## src/rtl/pulse_to_level_pkg.sv

```systemverilog
// Shared types, limits and helpers for the pulse_to_level block.
package pulse_to_level_pkg;

  typedef logic [1:0] state_t;

  localparam state_t StIdle = 2'd0;
  localparam state_t StHold = 2'd1;
  localparam state_t StGap  = 2'd2;

  localparam int unsigned MIN_CNT_W = 1;
  localparam int unsigned MAX_CNT_W = 32;

  // A phase of N cycles starts with the counter at N-1 and ends when it reads zero.
  function automatic int unsigned reload_val(input int unsigned cycles);
    if (cycles == 0) begin
      return 0;
    end
    return cycles - 1;
  endfunction

endpackage

```

## src/rtl/ptl_down_counter.sv

```systemverilog
// Loadable saturating down-counter with a zero flag; load wins over enable.
module ptl_down_counter
  import pulse_to_level_pkg::*;
#(
  parameter int unsigned CNT_W = 8
) (
  input  logic             clk,
  input  logic             rst_n,
  input  logic             load,
  input  logic [CNT_W-1:0] load_val,
  input  logic             en,
  output logic             zero
);

  localparam logic [CNT_W-1:0] One = CNT_W'(1);

  logic [CNT_W-1:0] cnt_q;

  always_ff @(posedge clk) begin
    if (!rst_n) begin
      cnt_q <= '0;
    end else if (load) begin
      cnt_q <= load_val;
    end else if (en && (cnt_q != '0)) begin
      cnt_q <= cnt_q - One;
    end
  end

  assign zero = (cnt_q == '0);

endmodule

```

## src/rtl/pulse_to_level.sv

```systemverilog
// Stretches one-cycle event pulses into fixed-length levels with a minimum low gap and a
// one-deep event queue. Define PULSE_TO_LEVEL_RETRIGGER_EN to make pulses during HOLD restart it.
module pulse_to_level
  import pulse_to_level_pkg::*;
#(
  parameter int unsigned HOLD_CYCLES = 8,
  parameter int unsigned GAP_CYCLES  = 2,
  parameter int unsigned CNT_W       = 8
) (
  input  logic CLK,
  input  logic RST,
  input  logic pulse,
  input  logic clr,
  output logic out,
  output logic busy,
  output logic pending,
  output logic drop
);

  localparam longint unsigned CntMax = (64'd1 << CNT_W) - 64'd1;

  generate
    if ((CNT_W < MIN_CNT_W) || (CNT_W > MAX_CNT_W) || (HOLD_CYCLES < 1) ||
        (longint'(HOLD_CYCLES) > CntMax) || (longint'(GAP_CYCLES) > CntMax)) begin : g_bad_params
      $error("pulse_to_level: HOLD_CYCLES/GAP_CYCLES/CNT_W out of range");
    end
  endgenerate

  localparam logic [CNT_W-1:0] HoldLoad = CNT_W'(reload_val(HOLD_CYCLES));
  localparam logic [CNT_W-1:0] GapLoad  = CNT_W'(reload_val(GAP_CYCLES));
  localparam bit               HasGap   = (GAP_CYCLES != 0);

  state_t           state_q, state_d;
  logic             pending_q, pending_d;
  logic             drop_q, drop_d;
  logic             out_q, busy_q;
  logic             cnt_load, cnt_en, cnt_zero, queue_pulse;
  logic [CNT_W-1:0] cnt_load_val;

  ptl_down_counter #(
    .CNT_W(CNT_W)
  ) u_cnt (
    .clk     (CLK),
    .rst_n   (RST),
    .load    (cnt_load),
    .load_val(cnt_load_val),
    .en      (cnt_en),
    .zero    (cnt_zero)
  );

  always_comb begin
    state_d      = state_q;
    pending_d    = pending_q;
    drop_d       = 1'b0;
    cnt_load     = 1'b0;
    cnt_load_val = '0;
    cnt_en       = 1'b0;
    queue_pulse  = 1'b0;

    if (clr) begin
      state_d   = StIdle;
      pending_d = 1'b0;
      cnt_load  = 1'b1;
    end else begin
      case (state_q)
        StIdle: begin
          if (pulse) begin
            state_d      = StHold;
            cnt_load     = 1'b1;
            cnt_load_val = HoldLoad;
          end
        end
        StHold: begin
`ifdef PULSE_TO_LEVEL_RETRIGGER_EN
          if (pulse) begin
            cnt_load     = 1'b1;
            cnt_load_val = HoldLoad;
          end else if (!cnt_zero) begin
            cnt_en = 1'b1;
          end else if (HasGap) begin
            state_d      = StGap;
            cnt_load     = 1'b1;
            cnt_load_val = GapLoad;
          end else if (pending_q) begin
            cnt_load     = 1'b1;
            cnt_load_val = HoldLoad;
            pending_d    = 1'b0;
          end else begin
            state_d = StIdle;
          end
`else
          if (!cnt_zero) begin
            cnt_en      = 1'b1;
            queue_pulse = pulse;
          end else if (HasGap) begin
            // A pulse in the last hold cycle is queued, not merged.
            state_d      = StGap;
            cnt_load     = 1'b1;
            cnt_load_val = GapLoad;
            queue_pulse  = pulse;
          end else if (pending_q || pulse) begin
            cnt_load     = 1'b1;
            cnt_load_val = HoldLoad;
            pending_d    = pending_q & pulse;
          end else begin
            state_d = StIdle;
          end
`endif
        end
        StGap: begin
          if (!cnt_zero) begin
            cnt_en      = 1'b1;
            queue_pulse = pulse;
          end else if (pending_q || pulse) begin
            // Queued event is consumed; a same-cycle pulse takes its place in the queue.
            state_d      = StHold;
            cnt_load     = 1'b1;
            cnt_load_val = HoldLoad;
            pending_d    = pending_q & pulse;
          end else begin
            state_d = StIdle;
          end
        end
        default: begin
          state_d = StIdle;
        end
      endcase

      if (queue_pulse) begin
        if (pending_q) begin
          drop_d = 1'b1;
        end else begin
          pending_d = 1'b1;
        end
      end
    end
  end

  always_ff @(posedge CLK) begin
    if (!RST) begin
      state_q   <= StIdle;
      pending_q <= 1'b0;
      drop_q    <= 1'b0;
      out_q     <= 1'b0;
      busy_q    <= 1'b0;
    end else begin
      state_q   <= state_d;
      pending_q <= pending_d;
      drop_q    <= drop_d;
      out_q     <= (state_d == StHold);
      busy_q    <= (state_d != StIdle);
    end
  end

  assign out     = out_q;
  assign busy    = busy_q;
  assign pending = pending_q;
  assign drop    = drop_q;

endmodule

```

## config.mk

```make
export PLATFORM = ihp-sg13g2
export DESIGN_NAME = pulse_to_level
export DESIGN_NICKNAME = d
export VERILOG_FILES = /design/src/rtl/pulse_to_level_pkg.sv /design/src/rtl/ptl_down_counter.sv /design/src/rtl/pulse_to_level.sv
export SDC_FILE = /design/constraint.sdc
export NUM_CORES = 1
export LEC_CHECK = 0
export ABC_AREA = 1
export BUFFER_PORTS_ARGS = -buffer_cell sg13g2_buf_4
export CORE_MARGIN = 25
export CORE_UTILIZATION = 23
export CTS_BUF_LIST = sg13g2_buf_4 sg13g2_buf_8 sg13g2_buf_16
export DETAILED_ROUTE_END_ITERATION = 7
export PLACE_DENSITY = 0.46
export SLEW_MARGIN = 20
export SYNTH_ARGS = -nofsm -noshare
export SYNTH_HDL_FRONTEND = slang
export SYNTH_SLANG_ARGS = --single-unit
```

## constraint.sdc

```tcl
create_clock -name CLK -period 1.6 [get_ports CLK]
set_input_delay 0.08 -clock CLK [delete_from_list [all_inputs] [get_ports CLK]]
set_output_delay 0.08 -clock CLK [all_outputs]
set_load 0.05 [all_outputs]
```

==> results.md, run 1 <==
* Outcome: finished, final reports clean
* RSZ-0062 raised after global routing: false
* First-pass GRT wire length at 3080 µm
* Pins Over Slew Limit at 0
* Remaining DRCs at 0
* Hold buffers post-CTS at 0
* Slowest CP cell: dfrbpq_1
* Leading area contributor after synthesis: dfrbpq_1
* Max_slew headroom at between 80% and 90%
* Initial antenna violation count at 0
* Rows at 19
* Register area share after synthesis at around 48%
* CTS Buf Count at 3
* Worst Path Arrival at between 1 and 1.5 ns
* Detailed-route wire length per cell at roughly 16 µm
* Crit path capture type: register
* Clock network fraction of total power at roughly a fifth
* Max_cap viols at 0
* Power density over the cells at roughly 430 nW/µm²
* Worst Hold Class: in2reg
* Post-synth cell types at 21
* LEAKAGE at between 200 and 250 nW
* Clock Path Buffers at 2
* Fraction of the mapped netlist area in simple logic gates at 32.0%
* Ranking of synthesized cells by area: dfrbpq_1 48%, nor2_1 7.7%, nand2_1 6.0%
* Sequential cell fraction of total power at between 60 and 70%
* Fraction of layout instances using a drive strength above 1 at 18.1%
* CP Max Fanout at 7
* Worst hold path startpoint: RST
* Main combinational cell family by area after synthesis: simple AND/OR/NAND/NOR gates
* Final period util at between 60% and 70%
* Pin count of the biggest net entering global routing at 8
* Post-route minimum period at between 1 and 1.5 ns
* Die width at 126 µm
* Reg-to-reg setup timing slack at 0.49 ns
* I/O Buffers at 7
* Area Overhead vs Synth at 17.9%
* Setup Skew at about 0.00075 ns
* Synth Area per Inst at 14.3 µm²
* Min Hold Slack at approximately 0.063 ns
* Fmax at ~0.9 GHz
* Initial DRC count at 19
* Path depth of the worst reg2reg path at 8
* Internal at approximately 0.00056 W
* Core area at ~5400 µm²
* Drt total wl at roughly 1900 µm
* Number of diodes at 0
* Post-synthesis xor/xnor area fraction at 4.37%
* Area of the multi-input gates at approximately 610 µm²
* Final hold vios at 0
* Max H-tree Level at 1
* Via Count at around 600
* Max VDD drop at around 0.0016 V
* Post-CTS setup buffers at 0
* N_taps at 0
* Most instantiated library cell after synthesis: nor2_1
* Area occupied by registers at about 640 µm²
* Post_cts resized at 0
* Worst-Margin Slew at between 0.3 and 0.4 ns
* Hold Crit Depth at 3
* Vias in the first global route at between 600 and 700
* Commonest cells post-synth: 14 x nor2_1, 13 x dfrbpq_1, 13 x inv_1
* Compound-Gate Fraction of Synth Area at under 10%
* Final ANT Viol Nets at 0
* Post-synthesis instance area at 1330 µm²
* Setup tns final at 0 ns
* GRT overflow at 0
* Share of the synthesized area in the top cell type at approximately 48%
* Nets@finish at around 120
* Critical path class: reg2reg
* Post-synthesis mux area share at 0%
* R2R Path Start: u_cnt.cnt_q[0]
* Sinks on Clock Net at 13
* Switch Pwr at about 0.00012 W
* Startpoint types: register
* CTS root buf: buf_4
* Starting Density at 24.5%
* Crit-path max cell delay at 0.21 ns
* Synth Register Bits at 13
* Final setup fails at 0
* Dpl hpwl at ~1600 µm
* Die Height at 126 µm
* Ys Warns at 1
* Worst-Skew Late Latency at approximately 0.17 ns
* Worst reg2reg endpoint: u_cnt.cnt_q[5]
* Critical Path RT at ~1.7 ns
* Max-fanout violation count at 0
* Crit-path cells: nor2_2 > nand2_2 > nor2_2 > nand2b_2 > o21ai_1 > nand2b_1 > o21ai_1 > a21oi_1
* Combinational power share at around 12%
* Placer congestion estimate at about 0.5
* Syn Inst Count at 93
* Drt via density at about 5
* GRT Overall Usage at under 10%
* Die area at about 16000 µm²
* CTS clk-pin slew, worst paths at roughly 0.05 ns
* First drt pass iteration count at 4
* Synth Flop Type: dfrbpq_1
* Number of I/O pins at 8
* Switching share of total power at between 15 and 20%
* WHS Endpoint: u_cnt.cnt_q[2]
* Fillers at 375
* CTS tree: built
## logic make-up (layout without fill, tap and decap cells)
logic type	after synthesis	after routing
and+or+nand+nor	48	48
other	1	13
xor gates and xnor gates	4	4
DFF	13	13
AOI/OAI and AO/OA	13	13
buffers and inverters	14	25
## power groups by stage
stage | combinational [W] | sequential (W) | clock [W]
after floorplan | 0.0000600 | 0.000467 | 0
after global placement | 0.0000848 | 0.000463 | 0
after detailed placement | 0.0000837 | 0.000463 | 0
after CTS | 0.0000841 | 0.000457 | 0.000147
after global routing | 0.0000940 | 0.000457 | 0.000159
final | 0.0000835 | 0.000457 | 0.000138
## placed cells by master, fill, tap and decap left out, types with 3 or more instances in the layout
cell type / synthesis / routed
tiehi: 1 / 13
inv_1: 13 / 14
dfrbpq_1: 13 / 13
nor2_2: 4 / 4
nand2_1: 11 / 11
nor2_1: 14 / 14
nor3_1: 3 / 3
o21ai_1: 6 / 6
a21oi_1: 6 / 6
nor2b_1: 4 / 4
buf_4: 0 / 10
nand3_1: 3 / 3
## metal layers
layer,part of all wire (%),wire (µm),up-vias,GRT usage [%]
Metal1,-,-,337,-
Metal4,0.11,2,0,0
Metal3,47,871,2,3.13
Metal5,0,0,-,0
Metal2,53,982,244,3.72
## area by class of cell
class	instances	share of cell area (%)
Clock buffer	3	2.78
Tie cell	13	6.03
Timing Repair Buffer	7	6.49
Clock inverter	1	0.348
Inverter	14	4.98
Multi-Input combinational cell	65	38.7
Sequential cell	13	40.7
## worst max path at each step
stage,startpoint,endpoint,cells past startpoint,slack (ns)
finish,u_cnt.cnt_q[0],u_cnt.cnt_q[5],8,0.49
global route,u_cnt.cnt_q[0],u_cnt.cnt_q[1],9,0.36
CTS,u_cnt.cnt_q[0],u_cnt.cnt_q[5],8,0.48
global placement,u_cnt.cnt_q[0],u_cnt.cnt_q[5],8,0.49
floorplan,out,u_cnt.cnt_q[5],6,0.52
detailed placement,u_cnt.cnt_q[0],u_cnt.cnt_q[5],8,0.50
## sequential cells by signal, summed over array words and instances, names as in the netlist
signal / count
out: 1
state_q: 1
busy: 1
drop: 1
pending: 1
u_cnt.cnt_q: 8
## metrics by stage
stage	total power (W)	setup slack, ns	std cells	utilization [%]	cell area (µm²)
after floorplan	0.000527	0.519	105	-	1420
after global placement	0.000548	0.485	112	28.0	1520
after detailed placement	0.000547	0.496	112	28.0	1520
after CTS	0.000688	0.476	116	28.9	1570
after global routing	0.000710	0.358	116	28.9	1570
final	0.000679	0.485	116	28.9	1570
## critical path: cells and delay by family (launching register included)
kind	cells	cell delay, ns
flops	1	0.21
compound gates	3	0.29
simple gates	5	0.49
Note: power is estimated with default switching activity, not from simulation.
==> inputs of run 2 (changes only) <==
==> constraint.sdc (replaced) <==
create_clock -name CLK -period 1.1 [get_ports CLK]
set_input_delay 0.055 -clock CLK [delete_from_list [all_inputs] [get_ports CLK]]
set_output_delay 0.055 -clock CLK [all_outputs]
set_load 0.05 [all_outputs]
==> results.md, run 2 (synthesis gave the netlist of run 1 again) <==
* Outcome: finished, final reports clean
* WL Metal2 at about 1200 µm
* Dpl hpwl at between 1500 and 2000 µm
* Initial DRC count at 26
* Detailed-route wire length per cell at roughly 16 µm
* GRT overflow at 0
* Die area at about 16000 µm²
* R2R Path Start: u_cnt.cnt_q[1]
* Max H-tree Level at 1
* Area Overhead vs Synth at 28.6%
* Critical Path RT at 1.15 ns
* Worst-Margin Slew at 0.294 ns
* Drt via density at roughly 4.8
* Vias in the first global route at 600
* Max FFs per register at 8
* Final worst setup slack at roughly 0.04 ns
* Setup Slack @ Placement at 0.0271 ns
* Pin count of the biggest net entering global routing at 8
* Min Hold Slack at about 0.036 ns
* Fmax at ~0.94 GHz
* Slowest CP cell: dfrbpq_2
* Delay-heaviest family, CP: simple AND/OR/NAND/NOR gates
* Metal3 Wirelength at between 800 and 900 µm
* First-pass GRT wire length at roughly 3300 µm
* Final ANT Viol Nets at 0
* Clock Path Buffers at 2
* Worst Path Arrival at about 1.1 ns
* Crit-path max cell delay at 0.20 ns
* First drt pass iteration count at 4
* GRT Overall Usage at under 10%
* Drt total wl at approximately 2100 µm
* Fillers at slightly below 400
* WHS Endpoint: u_cnt.cnt_q[1]
* Sinks on Clock Net at 13
* Crit path capture type: register
* Routed length on Metal4 at roughly 30 µm
* Starting Density at around 25%
* Critical path class: reg2reg
* Final period util at a little over nine tenths
* CTS Buf Count at 3
* Reg-to-reg setup timing slack at just over 0.04 ns
* Nets@finish at ~140
* Path depth of the worst reg2reg path at 8
* CTS root buf: buf_4
* Worst hold path startpoint: RST
* Die Height at ~130 µm
* I/O Buffers at 7
* Final Power at about 0.001 W
* LEAKAGE at about 230 nW
* Largest Register: u_cnt.cnt_q
* Remaining DRCs at 0
* Most common cell after layout, fill and taps aside: buf_1
* Pins Over Slew Limit at 0
* CTS tree: built
* Via Count at between 600 and 700
* Final setup fails at 0
* Setup Skew at 0.00344 ns
* Max_slew headroom at about nine tenths
* Placer congestion estimate at 0.486
* Area occupied by registers at roughly 640 µm²
* Startpoint types: register
* Hold Crit Depth at 3
* Worst Hold Class: in2reg
* Cells after DPL at around 120
* Final Non-Filler Cells at approximately 130
* Max-fanout violation count at 0
* Max_cap viols at 0
* Layout Utilization at 31.5%
* Core area at ~5400 µm²
* RSZ-0062 raised after global routing: true
* Worst reg2reg endpoint: u_cnt.cnt_q[5]
* Post-route minimum period at 1.06 ns
* Power density over the cells at 600 nW/µm²
* Fraction of layout instances using a drive strength above 1 at a little over a fifth
* Commonest non-fill, non-tap cells in the layout: 16 x buf_1, 13 x nor2_1, 13 x inv_1, 13 x tiehi, 11 x dfrbpq_1
* Max VDD drop at roughly 0.0021 V
* Area of the multi-input gates at approximately 630 µm²
* CP Max Fanout at 6
* Initial antenna violation count at 0
* Number of diodes at 0
* Rows at 19
* Number of I/O pins at 8
* Crit-path cells: nor2_2 > nand2_2 > nor2_2 > nand2b_2 > o21ai_1 > nand2b_2 > o21ai_1 > a21oi_1
* N_taps at 0
* CTS clk-pin slew, worst paths at 0.05 ns
* Worst-Skew Late Latency at 0.18 ns
* Final hold vios at 0
* Crit path buf inv count at 0
* Die width at around 130 µm
[run 2: stage by stage]
step	instance area, µm²	setup TNS (ns)
after floorplan	1420	0
after global routing	1710	-0.465
after detailed placement	1590	0
final	1710	0
after global placement	1590	0
after CTS	1640	0
[run 2: tightest hold or removal path: cells and delay by family]
family	cells	cell delay [ns]
buf+inv	1	0.06
simple gates	2	0.07
[run 2: area by class of cell]
| class | count | share of cell area [%] |
|---|---|---|
| sequential | 13 | 37.5 |
| inverter | 14 | 4.68 |
| tie | 13 | 5.53 |
| clock inverter | 1 | 0.319 |
| multi-input combinational | 65 | 36.7 |
| clock buffer | 3 | 2.55 |
| timing repair buffer | 23 | 12.8 |
[run 2: worst max path at each step]
stage	start	to	slack [ns]	depth (start not counted)
after detailed placement	u_cnt.cnt_q[1]	u_cnt.cnt_q[5]	0.03	8
final	u_cnt.cnt_q[1]	u_cnt.cnt_q[5]	0.04	8
after global placement	u_cnt.cnt_q[1]	u_cnt.cnt_q[5]	0.03	8
after floorplan	out	u_cnt.cnt_q[5]	0.02	6
after CTS	u_cnt.cnt_q[1]	u_cnt.cnt_q[5]	0.006	8
after global routing	u_cnt.cnt_q[1]	u_cnt.cnt_q[2]	-0.09	9
[run 2: what timing repair did]
item,4_1_cts,5_1_grt
endpoints found under the setup margin,0,11
gates resized for setup,0,8
endpoints found under the hold margin,0,0
hold buffers,0,0
setup buffers,0,6
[run 2: per-layer routing]
metal | part of all wire, % | vias up | track usage [%]
Metal5 | 0 | - | 0
Metal4 | 1.4 | 0 | 0
Metal3 | 43 | 8 | 3.07
Metal2 | 56 | 252 | 4.60
Metal1 | - | 369 | -
[run 2: where the power goes]
part	internal [W]	switching (W)
clock	0.000103	0.000103
combinational	0.0000682	0.0000854
sequential	0.000658	0.00000585
==> inputs of run 3 (changes only) <==
--- a/config.mk
+++ b/config.mk
@@ -5,13 +5,12 @@
 export SDC_FILE = /design/constraint.sdc
 export NUM_CORES = 1
 export LEC_CHECK = 0
-export ABC_AREA = 1
-export BUFFER_PORTS_ARGS = -buffer_cell sg13g2_buf_4
 export CORE_MARGIN = 25
 export CORE_UTILIZATION = 23
 export CTS_BUF_LIST = sg13g2_buf_4 sg13g2_buf_8 sg13g2_buf_16
 export DETAILED_ROUTE_END_ITERATION = 7
-export PLACE_DENSITY = 0.46
+export DONT_BUFFER_PORTS = 1
+export PLACE_DENSITY = 0.44
 export SLEW_MARGIN = 20
 export SYNTH_ARGS = -nofsm -noshare
 export SYNTH_HDL_FRONTEND = slang
==> results.md, run 3 <==
* Max FFs per register at 8
* Remaining DRCs at 0
* CTS Buf Count at 3
* Syn Inst Count at slightly above 90
* Most frequent CP cell: nand2_2
* Crit path buf inv count at 0
* Share of the synthesized area in the top cell type at 44.5%
* Fmax at slightly below 1 GHz
* Worst-Skew Late Latency at ~0.18 ns
* CP startpoint: u_cnt.cnt_q[7]
* Ys Warns at 1
* Synth Register Bits at 13
* Pin count of the biggest net entering global routing at 9
* RSZ-0062 raised after global routing: true
* Die area at between 15000 and 20000 µm²
* Final hold vios at 0
* Outcome: finished, final reports clean
* GRT overflow at 0
* Max-fanout violation count at 0
* Synth Flop Type: dfrbpq_1
* Power density over the cells at roughly 590 nW/µm²
* Crit path capture type: register
* Number of I/O pins at 8
* Most common cell after layout, fill and taps aside: buf_1
* Max_cap viols at 0
* Via Count at around 710
* I/O Buffers at 0
* Starting Density at roughly a quarter
* Commonest non-fill, non-tap cells in the layout: 18 x buf_1, 13 x tiehi, 11 x dfrbpq_1, 10 x nand2_1, 9 x nor2_1
* Sinks on Clock Net at 13
* Crit-path cells: nor4_2 > nand2_2 > nand2_2 > nand3b_1 > a221oi_1
* CTS tree: built
* Worst reg2reg endpoint: u_cnt.cnt_q[2]
* CTS root buf: buf_4
* Post-synth cell types at 22
* Setup Skew at between 0.0015 and 0.002 ns
* Area Overhead vs Synth at 19.3%
* Drt total wl at between 2000 and 3000 µm
* N_taps at 0
* Core area at 5910 µm²
* Worst-Margin Slew at roughly 0.26 ns
* Die width at 129 µm
* Nets@finish at 132
* Critical path class: reg2reg
* Fraction of layout instances using a drive strength above 1 at 10.2%
* First-pass GRT wire length at between 4000 and 5000 µm
* GRT Overall Usage at ~2.4%
* Dpl hpwl at 2080 µm
* Cell depth of the worst setup path at 5
* Layout Utilization at 28.9%
* R2R Path Start: u_cnt.cnt_q[7]
* Synth Area per Inst at about 15 µm²
* Post-synthesis instance area at around 1400 µm²
* Max_slew headroom at 89.4%
* Area occupied by registers at about 640 µm²
* Cells after DPL at 120
* Leading area contributor after synthesis: dfrbpq_1
* Initial antenna violation count at 0
* Max VDD drop at between 0.004 and 0.005 V
* Critical Path RT at around 1.1 ns
* Slowest CP cell: dfrbpq_1
* Worst Path Arrival at approximately 1.0 ns
* Drt via density at 5.56
* Pins Over Slew Limit at 0
* Most instantiated library cell after synthesis: dfrbpq_1
* Number of diodes at 0
* Area of the multi-input gates at 738 µm²
* Final Power at between 0.001 and 0.0015 W
* Detailed-route wire length per cell at between 20 and 25 µm
* CTS clk-pin slew, worst paths at 0.05 ns
* Worst Hold Class: in2reg
* Final Non-Filler Cells at between 100 and 150
* Max H-tree Level at 1
* CP Max Fanout at 4
* Final setup fails at 0
* Largest Register: u_cnt.cnt_q
* Register area share after synthesis at roughly 44%
* Startpoint types: register
* Placer congestion estimate at ~0.45
* LEAKAGE at approximately 270 nW
* First drt pass iteration count at 4
* Rows at 20
* Ranking of synthesized cells by area: dfrbpq_1 44%, a21oi_1 5.1%, a221oi_1 5.1%
* Reg-to-reg setup timing slack at between 0.09 and 0.1 ns
* Delay-heaviest family, CP: simple AND/OR/NAND/NOR gates
* Fillers at slightly above 400
* Clock Path Buffers at 2
* Vias in the first global route at 740
* Post-route minimum period at approximately 1 ns
* Final period util at between 90% and 100%
* Commonest cells post-synth: 13 x dfrbpq_1, 10 x nand2_1, 10 x nor2_1
* Crit-path max cell delay at approximately 0.22 ns
* Final ANT Viol Nets at 0
* Path depth of the worst reg2reg path at 5
* Die Height at approximately 130 µm
* Initial DRC count at between 50 and 60
* Worst Setup EP: u_cnt.cnt_q[2]
==> run 3: cell types whose count changed in the layout (fill, tap and decap cells not counted), sizes merged, moves of 3 or more <==
cell and change:
inv -10, nor2 -8, buf -5, a221oi +4, or2 +4, nand2b +3
nand3b +3, nor2b -3, nor4 +3
==> run 3: power by group <==
group	total (W)	internal (W)	switching, W
Clock	0.000208	0.000103	0.000105
Sequential	0.000669	0.000657	0.0000127
Combinational	0.000131	0.0000524	0.0000786
==> run 3: layout make-up <==
| class | count | share of cell area (%) |
|---|---|---|
| sequential | 13 | 37.5 |
| clock buffer | 3 | 2.55 |
| timing repair buffer | 20 | 9.56 |
| tie | 13 | 5.53 |
| multi-input combinational | 73 | 43.3 |
| inverter | 4 | 1.28 |
| clock inverter | 1 | 0.319 |
==> run 3: logic make-up after synthesis <==
logic type / Yosys count / synth area share, %
other cells: 1 / 0.507
simple gates: 48 / 31.7
compound gates: 23 / 17.1
buf+inv: 6 / 4.18
xor+xnor: 2 / 2.03
flops: 13 / 44.5
==> run 3: what timing repair did <==
item                       4_1_cts  5_1_grt
setup endpoints to repair        0        8
hold buffers                     2        0
resized for setup                0        3
setup buffers                    0        1
hold endpoints to repair         3        0
==> run 3: routing by layer <==
layer   up-vias  routed length (µm)  track usage [%]
Metal3        2                1210             4.06
Metal2      312                1320             5.62
Metal4        0                   7                0
Metal1      392                   -                -
Metal5        -                   0                0
==> run 3: how the worst min path moves through the flow <==
stage | startpoint | endpoint | slack (ns) | cells after the start
after floorplan | RST | u_cnt.cnt_q[2] | 0.14 | 2
after global placement | RST | u_cnt.cnt_q[1] | 0.15 | 2
after detailed placement | RST | u_cnt.cnt_q[1] | 0.14 | 2
after CTS | pulse | pending | 0.02 | 2
after global routing | pulse | pending | 0.02 | 2
final | pulse | pending | 0.02 | 2
==> run 3: worst reg2reg max path: cells and delay by family (launching register included) <==
kind	cells	stage delay [ns]
compound gates	1	0.16
flops	1	0.22
simple gates	4	0.48
==> run 3: stage by stage <==
stage	setup slack, ns	setup TNS (ns)	hold WS [ns]	area, µm²
after floorplan	0.0595	0	0.138	1520
after global placement	0.0215	0	0.153	1610
after detailed placement	0.0657	0	0.145	1610
after CTS	0.0347	0	0.0171	1690
after global routing	-0.0107	-0.0107	0.0249	1710
final	0.0937	0	0.0173	1710
